--- src/rtl/stack_prog_loader_pkg.sv ---
// +--------------------------------------------------------------------+
// | stack_prog_loader_pkg: shared opcodes, sizes and FSM state encoding |
// | Rev 1.0                                                             |
// +--------------------------------------------------------------------+
`default_nettype none

package stack_prog_loader_pkg;

  localparam int IMEM_DEPTH = 32;
  localparam int ADDR_W     = 5;
  localparam int WORD_W     = 12;

  localparam logic [3:0] OP_PUSHC = 4'd0;
  localparam logic [3:0] OP_DUP   = 4'd1;
  localparam logic [3:0] OP_DROP  = 4'd2;
  localparam logic [3:0] OP_SWAP  = 4'd3;
  localparam logic [3:0] OP_JMP   = 4'd4;
  localparam logic [3:0] OP_JZ    = 4'd5;
  localparam logic [3:0] OP_ADD   = 4'd6;
  localparam logic [3:0] OP_SUB   = 4'd7;

  typedef enum logic [2:0] {
    S_IDLE  = 3'd0,
    S_HI    = 3'd1,
    S_LO    = 3'd2,
    S_WRITE = 3'd3,
    S_CHK   = 3'd4,
    S_DONE  = 3'd5,
    S_ERR   = 3'd6
  } state_t;

endpackage

`default_nettype wire

--- src/rtl/stack_prog_loader_if.sv ---
// +--------------------------------------------------------------------+
// | stack_prog_loader_if: byte stream in, instruction-memory port out   |
// | Rev 1.0                                                             |
// +--------------------------------------------------------------------+
`default_nettype none

interface stack_prog_loader_if;
  import stack_prog_loader_pkg::*;

  logic                rx_valid;
  logic [7:0]          rx_data;
  logic                rx_ready;
  logic                im_we;
  logic [ADDR_W-1:0]   im_addr;
  logic [WORD_W-1:0]   im_wdata;
  logic                cpu_rstN;
  logic                done;
  logic                err;

  // slave: the loader itself
  modport slave (
    input  rx_valid, rx_data,
    output rx_ready, im_we, im_addr, im_wdata, cpu_rstN, done, err
  );

  // master: byte source / memory / CPU side
  modport master (
    output rx_valid, rx_data,
    input  rx_ready, im_we, im_addr, im_wdata, cpu_rstN, done, err
  );

endinterface

`default_nettype wire

--- src/rtl/stack_prog_loader.sv ---
// +--------------------------------------------------------------------+
// | stack_prog_loader: framed byte loader for the stack-machine IMEM    |
// | Rev 1.0                                                             |
// +--------------------------------------------------------------------+
`default_nettype none

module stack_prog_loader
  import stack_prog_loader_pkg::*;
#(
  parameter int IMEM_DEPTH = stack_prog_loader_pkg::IMEM_DEPTH,
  parameter int MAX_OP     = 7
) (
  input  wire logic          clk,
  input  wire logic          rst,
  stack_prog_loader_if.slave bus
);

  localparam logic [7:0] C_MAX_N  = 8'(IMEM_DEPTH);
  localparam logic [3:0] C_MAX_OP = 4'(MAX_OP);

  state_t            r_state;
  state_t            w_next;
  logic [ADDR_W-1:0] r_idx;
  logic [ADDR_W-1:0] r_last;
  logic [7:0]        r_csum;
  logic [3:0]        r_op;
  logic [7:0]        r_val;

  logic w_ready;
  logic w_xfer;
  logic w_count_ok;
  logic w_hi_ok;
  logic w_reload;

  assign w_ready    = (r_state != S_WRITE);
  assign w_xfer     = bus.rx_valid & w_ready;
  assign w_count_ok = (bus.rx_data != 8'd0) && (bus.rx_data <= C_MAX_N);
  assign w_hi_ok    = (bus.rx_data[7:4] == 4'd0) && (bus.rx_data[3:0] <= C_MAX_OP);
  // DONE and ERR behave like IDLE: any accepted byte starts a new frame
  assign w_reload   = (r_state == S_IDLE) || (r_state == S_DONE) || (r_state == S_ERR);

  always_ff @(posedge clk) begin
    if (rst) begin
      r_state <= S_IDLE;
    end else begin
      r_state <= w_next;
    end
  end

  always_comb begin
    w_next = r_state;
    case (r_state)
      S_IDLE, S_DONE, S_ERR: begin
        if (w_xfer) w_next = w_count_ok ? S_HI : S_ERR;
      end
      S_HI: begin
        if (w_xfer) w_next = w_hi_ok ? S_LO : S_ERR;
      end
      S_LO: begin
        if (w_xfer) w_next = S_WRITE;
      end
      S_WRITE: begin
        w_next = (r_idx == r_last) ? S_CHK : S_HI;
      end
      S_CHK: begin
        if (w_xfer) w_next = (bus.rx_data == r_csum) ? S_DONE : S_ERR;
      end
      default: begin
        w_next = S_IDLE;
      end
    endcase
  end

  // r_last holds N-1; the 5-bit subtract maps N=32 onto index 31
  always_ff @(posedge clk) begin
    if (rst) begin
      r_idx  <= '0;
      r_last <= '0;
      r_csum <= 8'd0;
      r_op   <= 4'd0;
      r_val  <= 8'd0;
    end else if (w_reload) begin
      if (w_xfer && w_count_ok) begin
        r_idx  <= '0;
        r_last <= bus.rx_data[ADDR_W-1:0] - 5'd1;
        r_csum <= bus.rx_data;
      end
    end else if (r_state == S_HI) begin
      if (w_xfer && w_hi_ok) begin
        r_op   <= bus.rx_data[3:0];
        r_csum <= r_csum ^ bus.rx_data;
      end
    end else if (r_state == S_LO) begin
      if (w_xfer) begin
        r_val  <= bus.rx_data;
        r_csum <= r_csum ^ bus.rx_data;
      end
    end else if (r_state == S_WRITE) begin
      r_idx <= r_idx + 5'd1;
    end
  end

  assign bus.rx_ready = w_ready;
  assign bus.im_we    = (r_state == S_WRITE);
  assign bus.im_addr  = r_idx;
  assign bus.im_wdata = {r_op, r_val};
  assign bus.cpu_rstN = (r_state == S_DONE);
  assign bus.done     = (r_state == S_DONE);
  assign bus.err      = (r_state == S_ERR);

endmodule

`default_nettype wire

--- src/flat_wrapper.sv ---
// flat-port wrapper written by rule: the top's interface ports become plain ports
module stack_prog_loader_flat import stack_prog_loader_pkg::*;
#(
  parameter int IMEM_DEPTH = stack_prog_loader_pkg::IMEM_DEPTH,
  parameter int MAX_OP     = 7
)
  (clk, rst, bus_rx_valid, bus_rx_data, bus_rx_ready, bus_im_we, bus_im_addr, bus_im_wdata, bus_cpu_rstN, bus_done, bus_err);
  stack_prog_loader_if bus_i ();
  input  wire logic clk;
  input  wire logic rst;
  input wire logic [$bits(bus_i.rx_valid)-1:0] bus_rx_valid;
  input wire logic [$bits(bus_i.rx_data)-1:0] bus_rx_data;
  output wire logic [$bits(bus_i.rx_ready)-1:0] bus_rx_ready;
  output wire logic [$bits(bus_i.im_we)-1:0] bus_im_we;
  output wire logic [$bits(bus_i.im_addr)-1:0] bus_im_addr;
  output wire logic [$bits(bus_i.im_wdata)-1:0] bus_im_wdata;
  output wire logic [$bits(bus_i.cpu_rstN)-1:0] bus_cpu_rstN;
  output wire logic [$bits(bus_i.done)-1:0] bus_done;
  output wire logic [$bits(bus_i.err)-1:0] bus_err;
  assign bus_i.rx_valid = bus_rx_valid;
  assign bus_i.rx_data = bus_rx_data;
  assign bus_rx_ready = bus_i.rx_ready;
  assign bus_im_we = bus_i.im_we;
  assign bus_im_addr = bus_i.im_addr;
  assign bus_im_wdata = bus_i.im_wdata;
  assign bus_cpu_rstN = bus_i.cpu_rstN;
  assign bus_done = bus_i.done;
  assign bus_err = bus_i.err;
  stack_prog_loader #(.IMEM_DEPTH(IMEM_DEPTH), .MAX_OP(MAX_OP)) u_core (.clk(clk), .rst(rst), .bus(bus_i));
endmodule
--- config.mk ---
export PLATFORM = asap7
export DESIGN_NAME = stack_prog_loader_flat
export DESIGN_NICKNAME = d
export VERILOG_FILES = /design/src/rtl/stack_prog_loader_pkg.sv /design/src/rtl/stack_prog_loader_if.sv /design/src/rtl/stack_prog_loader.sv /design/src/flat_wrapper.sv
export SDC_FILE = /design/constraint.sdc
export NUM_CORES = 1
export LEC_CHECK = 0
export BUFFER_PORTS_ARGS = -buffer_cell BUFx3_ASAP7_75t_R
export CORE_MARGIN = 1
export CORE_UTILIZATION = 50
export CORNER = BC
export CTS_BUF_LIST = BUFx4_ASAP7_75t_R
export DETAILED_ROUTE_END_ITERATION = 16
export GPL_TIMING_DRIVEN = 0
export PLACE_DENSITY = 0.74
export SYNTH_ARGS = -nofsm -noshare
export SYNTH_HDL_FRONTEND = slang
export SYNTH_SLANG_ARGS = --single-unit
--- constraint.sdc ---
# times in ps, capacitances in fF
create_clock -name clk -period 310 [get_ports clk]
set_clock_uncertainty 10 [all_clocks]
set_input_delay 62 -clock clk [delete_from_list [all_inputs] [get_ports clk]]
set_output_delay 62 -clock clk [all_outputs]
set_load 2 [all_outputs]
==> flow_metrics.tcl, run 1 <==
set metrics [dict create \
    grt_start_max_net_pins 12 \
    fillcell_total 360 \
    synth_nets 273 \
    route.top_layer_used "M5" \
    wl_per_cell_um 1.81 \
    final_core_util_pct 59.1 \
    synth_area_um2 32.4 \
    cts_tree "done" \
    postCtsSetupBuffers 0 \
    setup_violations 0 \
    timing.critical_path.required_ps 238 \
    synth_common_cells "DFFHQNx1_ASAP7_75t_R (33), INVx1_ASAP7_75t_R (33), NOR2x1_ASAP7_75t_R (22)" \
    synthDominantAreaCellType "DFFHQNx1_ASAP7_75t_R" \
    synth_simple_gate_area_share_pct 25.4 \
    synthesis.instances 262 \
    syn-mean-instance-area_um2 0.124 \
    cap_violations 0 \
    drc 0 \
    post_route_cells_drive_above_1_share_pct 37.3 \
    setup-tns-final_ps 0 \
    grt_overflow_total 0 \
    rows 29 \
    cellPowerDensity_nw_per_um2 12300 \
    synth_cell_type_count 37 \
    period_minus_slack_ps 256 \
    area_fraction_in_compound_gates_after_synthesis_pct 23.2 \
    yosys-top-cells-area "DFFHQNx1_ASAP7_75t_R (30%), OA211x2_ASAP7_75t_R (6.5%), NOR2x1_ASAP7_75t_R (5.9%)" \
    cp-end-kind "primary output" \
    fp.dieW_um 10.0 \
    die_area_um2 101 \
    design.core.area_um2 62.6 \
    drt.antenna.violating_nets 0 \
    arrival_ps 184 \
    routed_wl_um 639 \
    leakagePower_nw 24.6 \
    final_max_slew_viol_count 0 \
    finalHoldViolCount 0 \
    critical_path.startpoint_type "flop" \
    worstPathMaxFanout 8 \
    clock_buffer_count_from_cts 5 \
    dp_hpwl_um 466 \
    grt_pass1_wl_um 1020 \
    rsz_0062_raised_after_global_routing "no" \
    htreeDepth 2 \
    m2Wirelength_um 249 \
    place.port_buffers 25 \
    worst_pin_slew_ps 54.3 \
    final_net_count 305 \
    detailedRoute.firstIterationViolations 68 \
    clock-sinks 33 \
    yosysSeqAreaShare_pct 29.7 \
    yosys.area_share.adder_pct 0 \
    fmax_mhz 3900 \
    clock_tree.buffer_depth 2 \
    worstHoldPathType "in2reg" \
    async_reset_ff_share_pct 0 \
    yosys_most_used_dff "DFFHQNx1_ASAP7_75t_R" \
    clkSlewWorstSetupHoldPaths_ps 17 \
    design.portCount 33 \
    dr_wl_m3_um 317 \
    vias_in_the_first_global_route 2275 \
    synthToLayoutAreaGrowth_pct 14.2 \
    clkLatencyLatePin_ps 41 \
    number_of_instances_resized_during_post_cts_repair 0 \
    routed_via_density 7.06 \
    antenna_cells 0 \
    global_route_usage_over_all_layers_pct 7.92 \
    post_cts_hold_buffer_count 0 \
    vias 2492 \
    firstDrtPassIters 2 \
    ctsRootBufferMaster "BUFx4_ASAP7_75t_R" \
    place_congestion 0.551 \
    post_synth_xor_area_fraction_pct 8.46 \
    period_share_pct 82.7 \
    slew_headroom_pct 83.0 \
    ys_seq_elements 33 \
    floorplan.initialDensity_pct 51.8 \
    main_combinational_cell_family_by_area_after_synthesis "simple AND/OR/NAND/NOR gates" \
    max-vdd-ir-drop_mv 2.93 \
    die_h_um 10.0 \
    post-synth-top-area-fraction_pct 29.7 \
    yosys_warnings 1 \
    setup.worst_path.class "reg2out" \
    run_status "complete, no violations" \
    m4_length_um 48 \
]
-- path summary, 6_finish.rpt --
path / startpoint / endpoint / slack (ps) / cells after the start
max: u_core.r_state[2] / bus_im_we / 54 / 6
min reg2reg: u_core.r_op[3] / u_core.r_op[3] / 31 / 2
max reg2reg: u_core.r_state[0] / u_core.r_state[2] / 81 / 9
min: bus_rx_data[2] / u_core.r_csum[2] / 27 / 2
-- area by class of cell --
class	instances	area [um2]	share of cell area, %
Inverter	35	1.59	4.30
Sequential cell	33	9.62	26.0
Tap cell	58	1.69	4.57
Clock inverter	3	0.204	0.552
Clock buffer	5	0.510	1.38
Multi-Input combinational cell	166	18.5	50.0
Timing Repair Buffer	25	2.19	5.91
Buffer	28	2.68	7.25
-- flip-flops by register name (all words and copies together) (netlist names) --
register	count
u_core.r_last	5
u_core.r_state	3
u_core.bus.im_addr	5
u_core.r_val	8
u_core.r_csum	8
u_core.r_op	4
-- per-layer routing --
metal  vias up  GRT usage (%)
M1         979              -
M2        1362           17.6
M3         120           16.1
M4          31           2.04
M5           0           2.55
M6           0              0
M7           -              0
-- report_power, final --
group	total [W]	switching (W)	internal (W)	leakage (nW)
combinational	0.000165	0.0000820	0.0000828	18.7
clock	0.000103	0.0000606	0.0000427	0.511
sequential	0.000188	0.0000102	0.000178	5.41
total	0.000456	0.000153	0.000304	24.6
-- metrics by stage --
step | std cells | total power, W | worst slack [ps] | hold slack (ps) | instance area, um2
6_report | 353 | 0.000456 | 53.7 | 26.8 | 37.0
5_1_grt | 353 | 0.000468 | 47.1 | 26.5 | 37.0
4_1_cts | 353 | 0.000458 | 53.1 | 26.7 | 37.0
3_5_place_dp | 345 | 0.000358 | 53.2 | 30.8 | 36.3
3_3_place_gp | 345 | 0.000357 | 52.7 | 30.9 | 36.3
2_1_floorplan | 262 | 0.000336 | 62.7 | 30.9 | 32.4
-- kinds of logic after synthesis --
kind of cell / Yosys count
and+or+nand+nor: 88
AOI/OAI and AO/OA: 61
DFF: 33
buffers and inverters: 63
xor gates and xnor gates: 17
-- critical path, stage by stage, from the launching register on --
cell	delay, ps
DFFHQNx1_ASAP7_75t_R	36
BUFx2_ASAP7_75t_R	25
INVx4_ASAP7_75t_R	12
OR3x1_ASAP7_75t_R	21
BUFx2_ASAP7_75t_R	18
INVx2_ASAP7_75t_R	12
BUFx3_ASAP7_75t_R	16
-- layout by cell type (no fill, tap or decap), types with 3 or more instances in the layout --
cell type / instances
OR4x1_ASAP7_75t_R: 12
OR3x1_ASAP7_75t_R: 17
AND4x1_ASAP7_75t_R: 4
OAI21x1_ASAP7_75t_R: 3
BUFx6f_ASAP7_75t_R: 4
INVx1_ASAP7_75t_R: 33
INVx2_ASAP7_75t_R: 3
BUFx4_ASAP7_75t_R: 5
NAND2x1_ASAP7_75t_R: 12
OR5x1_ASAP7_75t_R: 4
AND3x1_ASAP7_75t_R: 9
DFFHQNx1_ASAP7_75t_R: 33
OA211x2_ASAP7_75t_R: 18
BUFx3_ASAP7_75t_R: 30
NOR2x1_ASAP7_75t_R: 22
BUFx2_ASAP7_75t_R: 16
AO21x1_ASAP7_75t_R: 12
AO32x1_ASAP7_75t_R: 9
OAI22x1_ASAP7_75t_R: 8
XNOR2x2_ASAP7_75t_R: 12
XOR2x2_ASAP7_75t_R: 4
(Power assumes the default switching activity.)
==> run 2: changes to the inputs <==
--- a/config.mk
+++ b/config.mk
@@ -12,7 +12,7 @@
 export CTS_BUF_LIST = BUFx4_ASAP7_75t_R
 export DETAILED_ROUTE_END_ITERATION = 16
 export GPL_TIMING_DRIVEN = 0
-export PLACE_DENSITY = 0.74
+export PLACE_DENSITY = 0.77
 export SYNTH_ARGS = -nofsm -noshare
 export SYNTH_HDL_FRONTEND = slang
 export SYNTH_SLANG_ARGS = --single-unit
==> constraint.sdc (replaced) <==
# times in ps, capacitances in fF
create_clock -name clk -period 210 [get_ports clk]
set_clock_uncertainty 10 [all_clocks]
set_input_delay 42 -clock clk [delete_from_list [all_inputs] [get_ports clk]]
set_output_delay 42 -clock clk [all_outputs]
set_load 2 [all_outputs]
==> run 2 against run 1 <==
Against the previous run: worst hold slack worse by 21 ps; the flow now finishes with violations (setup timing); wire length is 7.8% higher; first-iteration DRC count is 50% lower; die area stayed put.
==> flow_metrics.tcl, run 2 (synthesized netlist as in run 1, its figures left out) <==
set metrics [dict create \
    run_status "finished, violations left" \
    violations "setup timing" \
    fillcell_total 320 \
    reg_top3 "u_core.r_csum x8, u_core.r_val x8" \
    antenna_cells 0 \
    design.core.area_um2 62.6 \
    routed_wl_um 689 \
    p_clk_share_pct 22.9 \
    die_h_um 10.0 \
    fin_worst_hold_slack_ps 5.81 \
    internal_power_w 0.000473 \
    post_cts_hold_buffer_count 0 \
    cap_violations 0 \
    final_net_count 318 \
    crit_path_frequent_cell "BUFx6f_ASAP7_75t_R" \
    global_route_usage_over_all_layers_pct 8.55 \
    final_max_slew_viol_count 0 \
    wl_per_cell_um 1.88 \
    timing.critical_path.buf_inv 4 \
    cts_tree "done" \
    die_area_um2 101 \
    ctsRootBufferMaster "BUFx4_ASAP7_75t_R" \
    max-vdd-ir-drop_mv 3.80 \
    post-place-cells 345 \
    finish.cell_count_without_fillers 366 \
    drt.antenna.violating_nets 0 \
    post_route_cells_drive_above_1_share_pct 41.2 \
    vias_in_the_first_global_route 2403 \
    critical_path.top_delay_family "buffers and inverters" \
    grt_start_max_net_pins 13 \
    grt_pass1_wl_um 1090 \
    timing.critical_path.required_ps 158 \
    arrival_ps 158 \
    mostFrequentLayoutCell "BUFx3_ASAP7_75t_R" \
    power.sequential.fraction_pct 39.0 \
    critical_path.startpoint_type "flop" \
    clkSlewWorstSetupHoldPaths_ps 18 \
    rows 29 \
    timing.critical_path.slowest_cell_delay_ps 42 \
    drc 0 \
    fp.dieW_um 10.0 \
    clock-sinks 33 \
    place_congestion 0.576 \
    cp-end-kind "primary output" \
    design.portCount 33 \
    crit_path_cell_trace "BUFx6f -> INVx6 -> OR3x2 -> INVx3 -> BUFx6f" \
    period_minus_slack_ps 210 \
    setup.worst_path.class "reg2out" \
    detailedPlace.worstSlack_ps -21.8 \
    routed_via_density 7.07 \
    layout.cells.most_common_list "BUFx3_ASAP7_75t_R (39), DFFHQNx1_ASAP7_75t_R (33), INVx1_ASAP7_75t_R (32), NOR2x1_ASAP7_75t_R (22), OA211x2_ASAP7_75t_R (18)" \
    firstDrtPassIters 4 \
    cellPowerDensity_nw_per_um2 18300 \
    grt_overflow_total 0 \
    power.share.combinational_pct 38.1 \
    synthToLayoutAreaGrowth_pct 20.7 \
    clkLatencyLatePin_ps 42 \
    finalHoldViolCount 0 \
    period_share_pct 100 \
    detailedRoute.firstIterationViolations 34 \
    setup_violations 1 \
    multi_input_comb_area_um2 18.6 \
    clock_buffer_count_from_cts 5 \
    rsz_0062_raised_after_global_routing "yes" \
    fmax_mhz 4760 \
    worstPathMaxFanout 5 \
    vias 2589 \
    slew_headroom_pct 84.0 \
    place.port_buffers 25 \
    power.share.switching_pct 33.8 \
    leakagePower_nw 27.4 \
    clock_tree.buffer_depth 2 \
    total_net_switching_power_w 0.000241 \
    setup_ws_ps -0.0450 \
    seqCellArea_um2 9.62 \
    worstHoldPathType "in2reg" \
    worst_pin_slew_ps 51.2 \
    htreeDepth 2 \
    floorplan.initialDensity_pct 51.8 \
    power.total_w 0.000714 \
    dp_hpwl_um 483 \
    slowest_cell_on_the_critical_path "DFFHQNx1_ASAP7_75t_R" \
]
-- run 2: changes by cell type in the layout (fill, tap and decap cells not counted), sizes merged --
cell / delta
BUF: +13
-- run 2: layout make-up --
cell class                      count  area share (%)
Clock buffer                        5            1.30
Tap cell                           58            4.33
Sequential cell                    33            24.6
Timing Repair Buffer               42            9.96
Inverter                           35            4.29
Multi-Input combinational cell    166            47.7
Buffer                             24            7.16
Clock inverter                      3           0.671
-- run 2: timing repair --
item,CTS,global route
setup endpoints to repair,14,13
pin swaps,5,6
gates cloned,1,1
gates resized for setup,15,3
setup buffers,10,5
-- run 2: worst paths after layout --
check,start,end,slack (ps),depth (start not counted)
worst max register to register,u_core.r_state[0],u_core.r_csum[4],4,8
worst min-delay path,bus_rx_data[2],u_core.r_csum[2],6,2
worst min register to register,u_core.r_op[3],u_core.r_op[3],32,2
worst max-delay path,u_core.r_state[2],bus_im_we,-0.05,5
-- run 2: layer usage --
| metal | part of all wire (%) | wire [um] | global-route usage (%) | vias to the layer above |
|---|---|---|---|---|
| M2 | 36 | 249 | 18.6 | 1390 |
| M6 | 0 | 0 | 0 | 0 |
| M4 | 9.1 | 63 | 2.69 | 31 |
| M3 | 51 | 353 | 17.6 | 162 |
| M1 | - | - | - | 1006 |
| M5 | 3.3 | 23 | 2.51 | 0 |
| M7 | 0 | 0 | 0 | - |
-- run 2: power by group through the flow --
stage | combinational [W] | clock, W | sequential [W]
2_1_floorplan | 0.000213 | 0 | 0.000286
3_3_place_gp | 0.000243 | 0 | 0.000286
3_5_place_dp | 0.000244 | 0 | 0.000287
4_1_cts | 0.000263 | 0.000164 | 0.000279
5_1_grt | 0.000281 | 0.000171 | 0.000280
6_report | 0.000272 | 0.000164 | 0.000279
-- run 2: through the flow --
stage                     instance area [um2]  utilization (%)  setup TNS (ps)
after floorplan                          32.7                -           -76.4
after global placement                   36.6             58.5            -265
after detailed placement                 36.6             58.5            -272
after CTS                                38.7             61.9           -1.03
after global routing                     39.1             62.5           -5.00
final                                    39.1             62.5         -0.0450
-- run 2: worst reg2reg max path, stage by stage (launching register included) --
cell,delay [ps]
DFFHQNx1_ASAP7_75t_R,45
BUFx6f_ASAP7_75t_R,19
BUFx6f_ASAP7_75t_R,13
NOR2x1_ASAP7_75t_R,13
AO31x2_ASAP7_75t_R,22
BUFx6f_ASAP7_75t_R,16
OR4x1_ASAP7_75t_R,29
OAI22x1_ASAP7_75t_R,11
AO32x1_ASAP7_75t_R,21
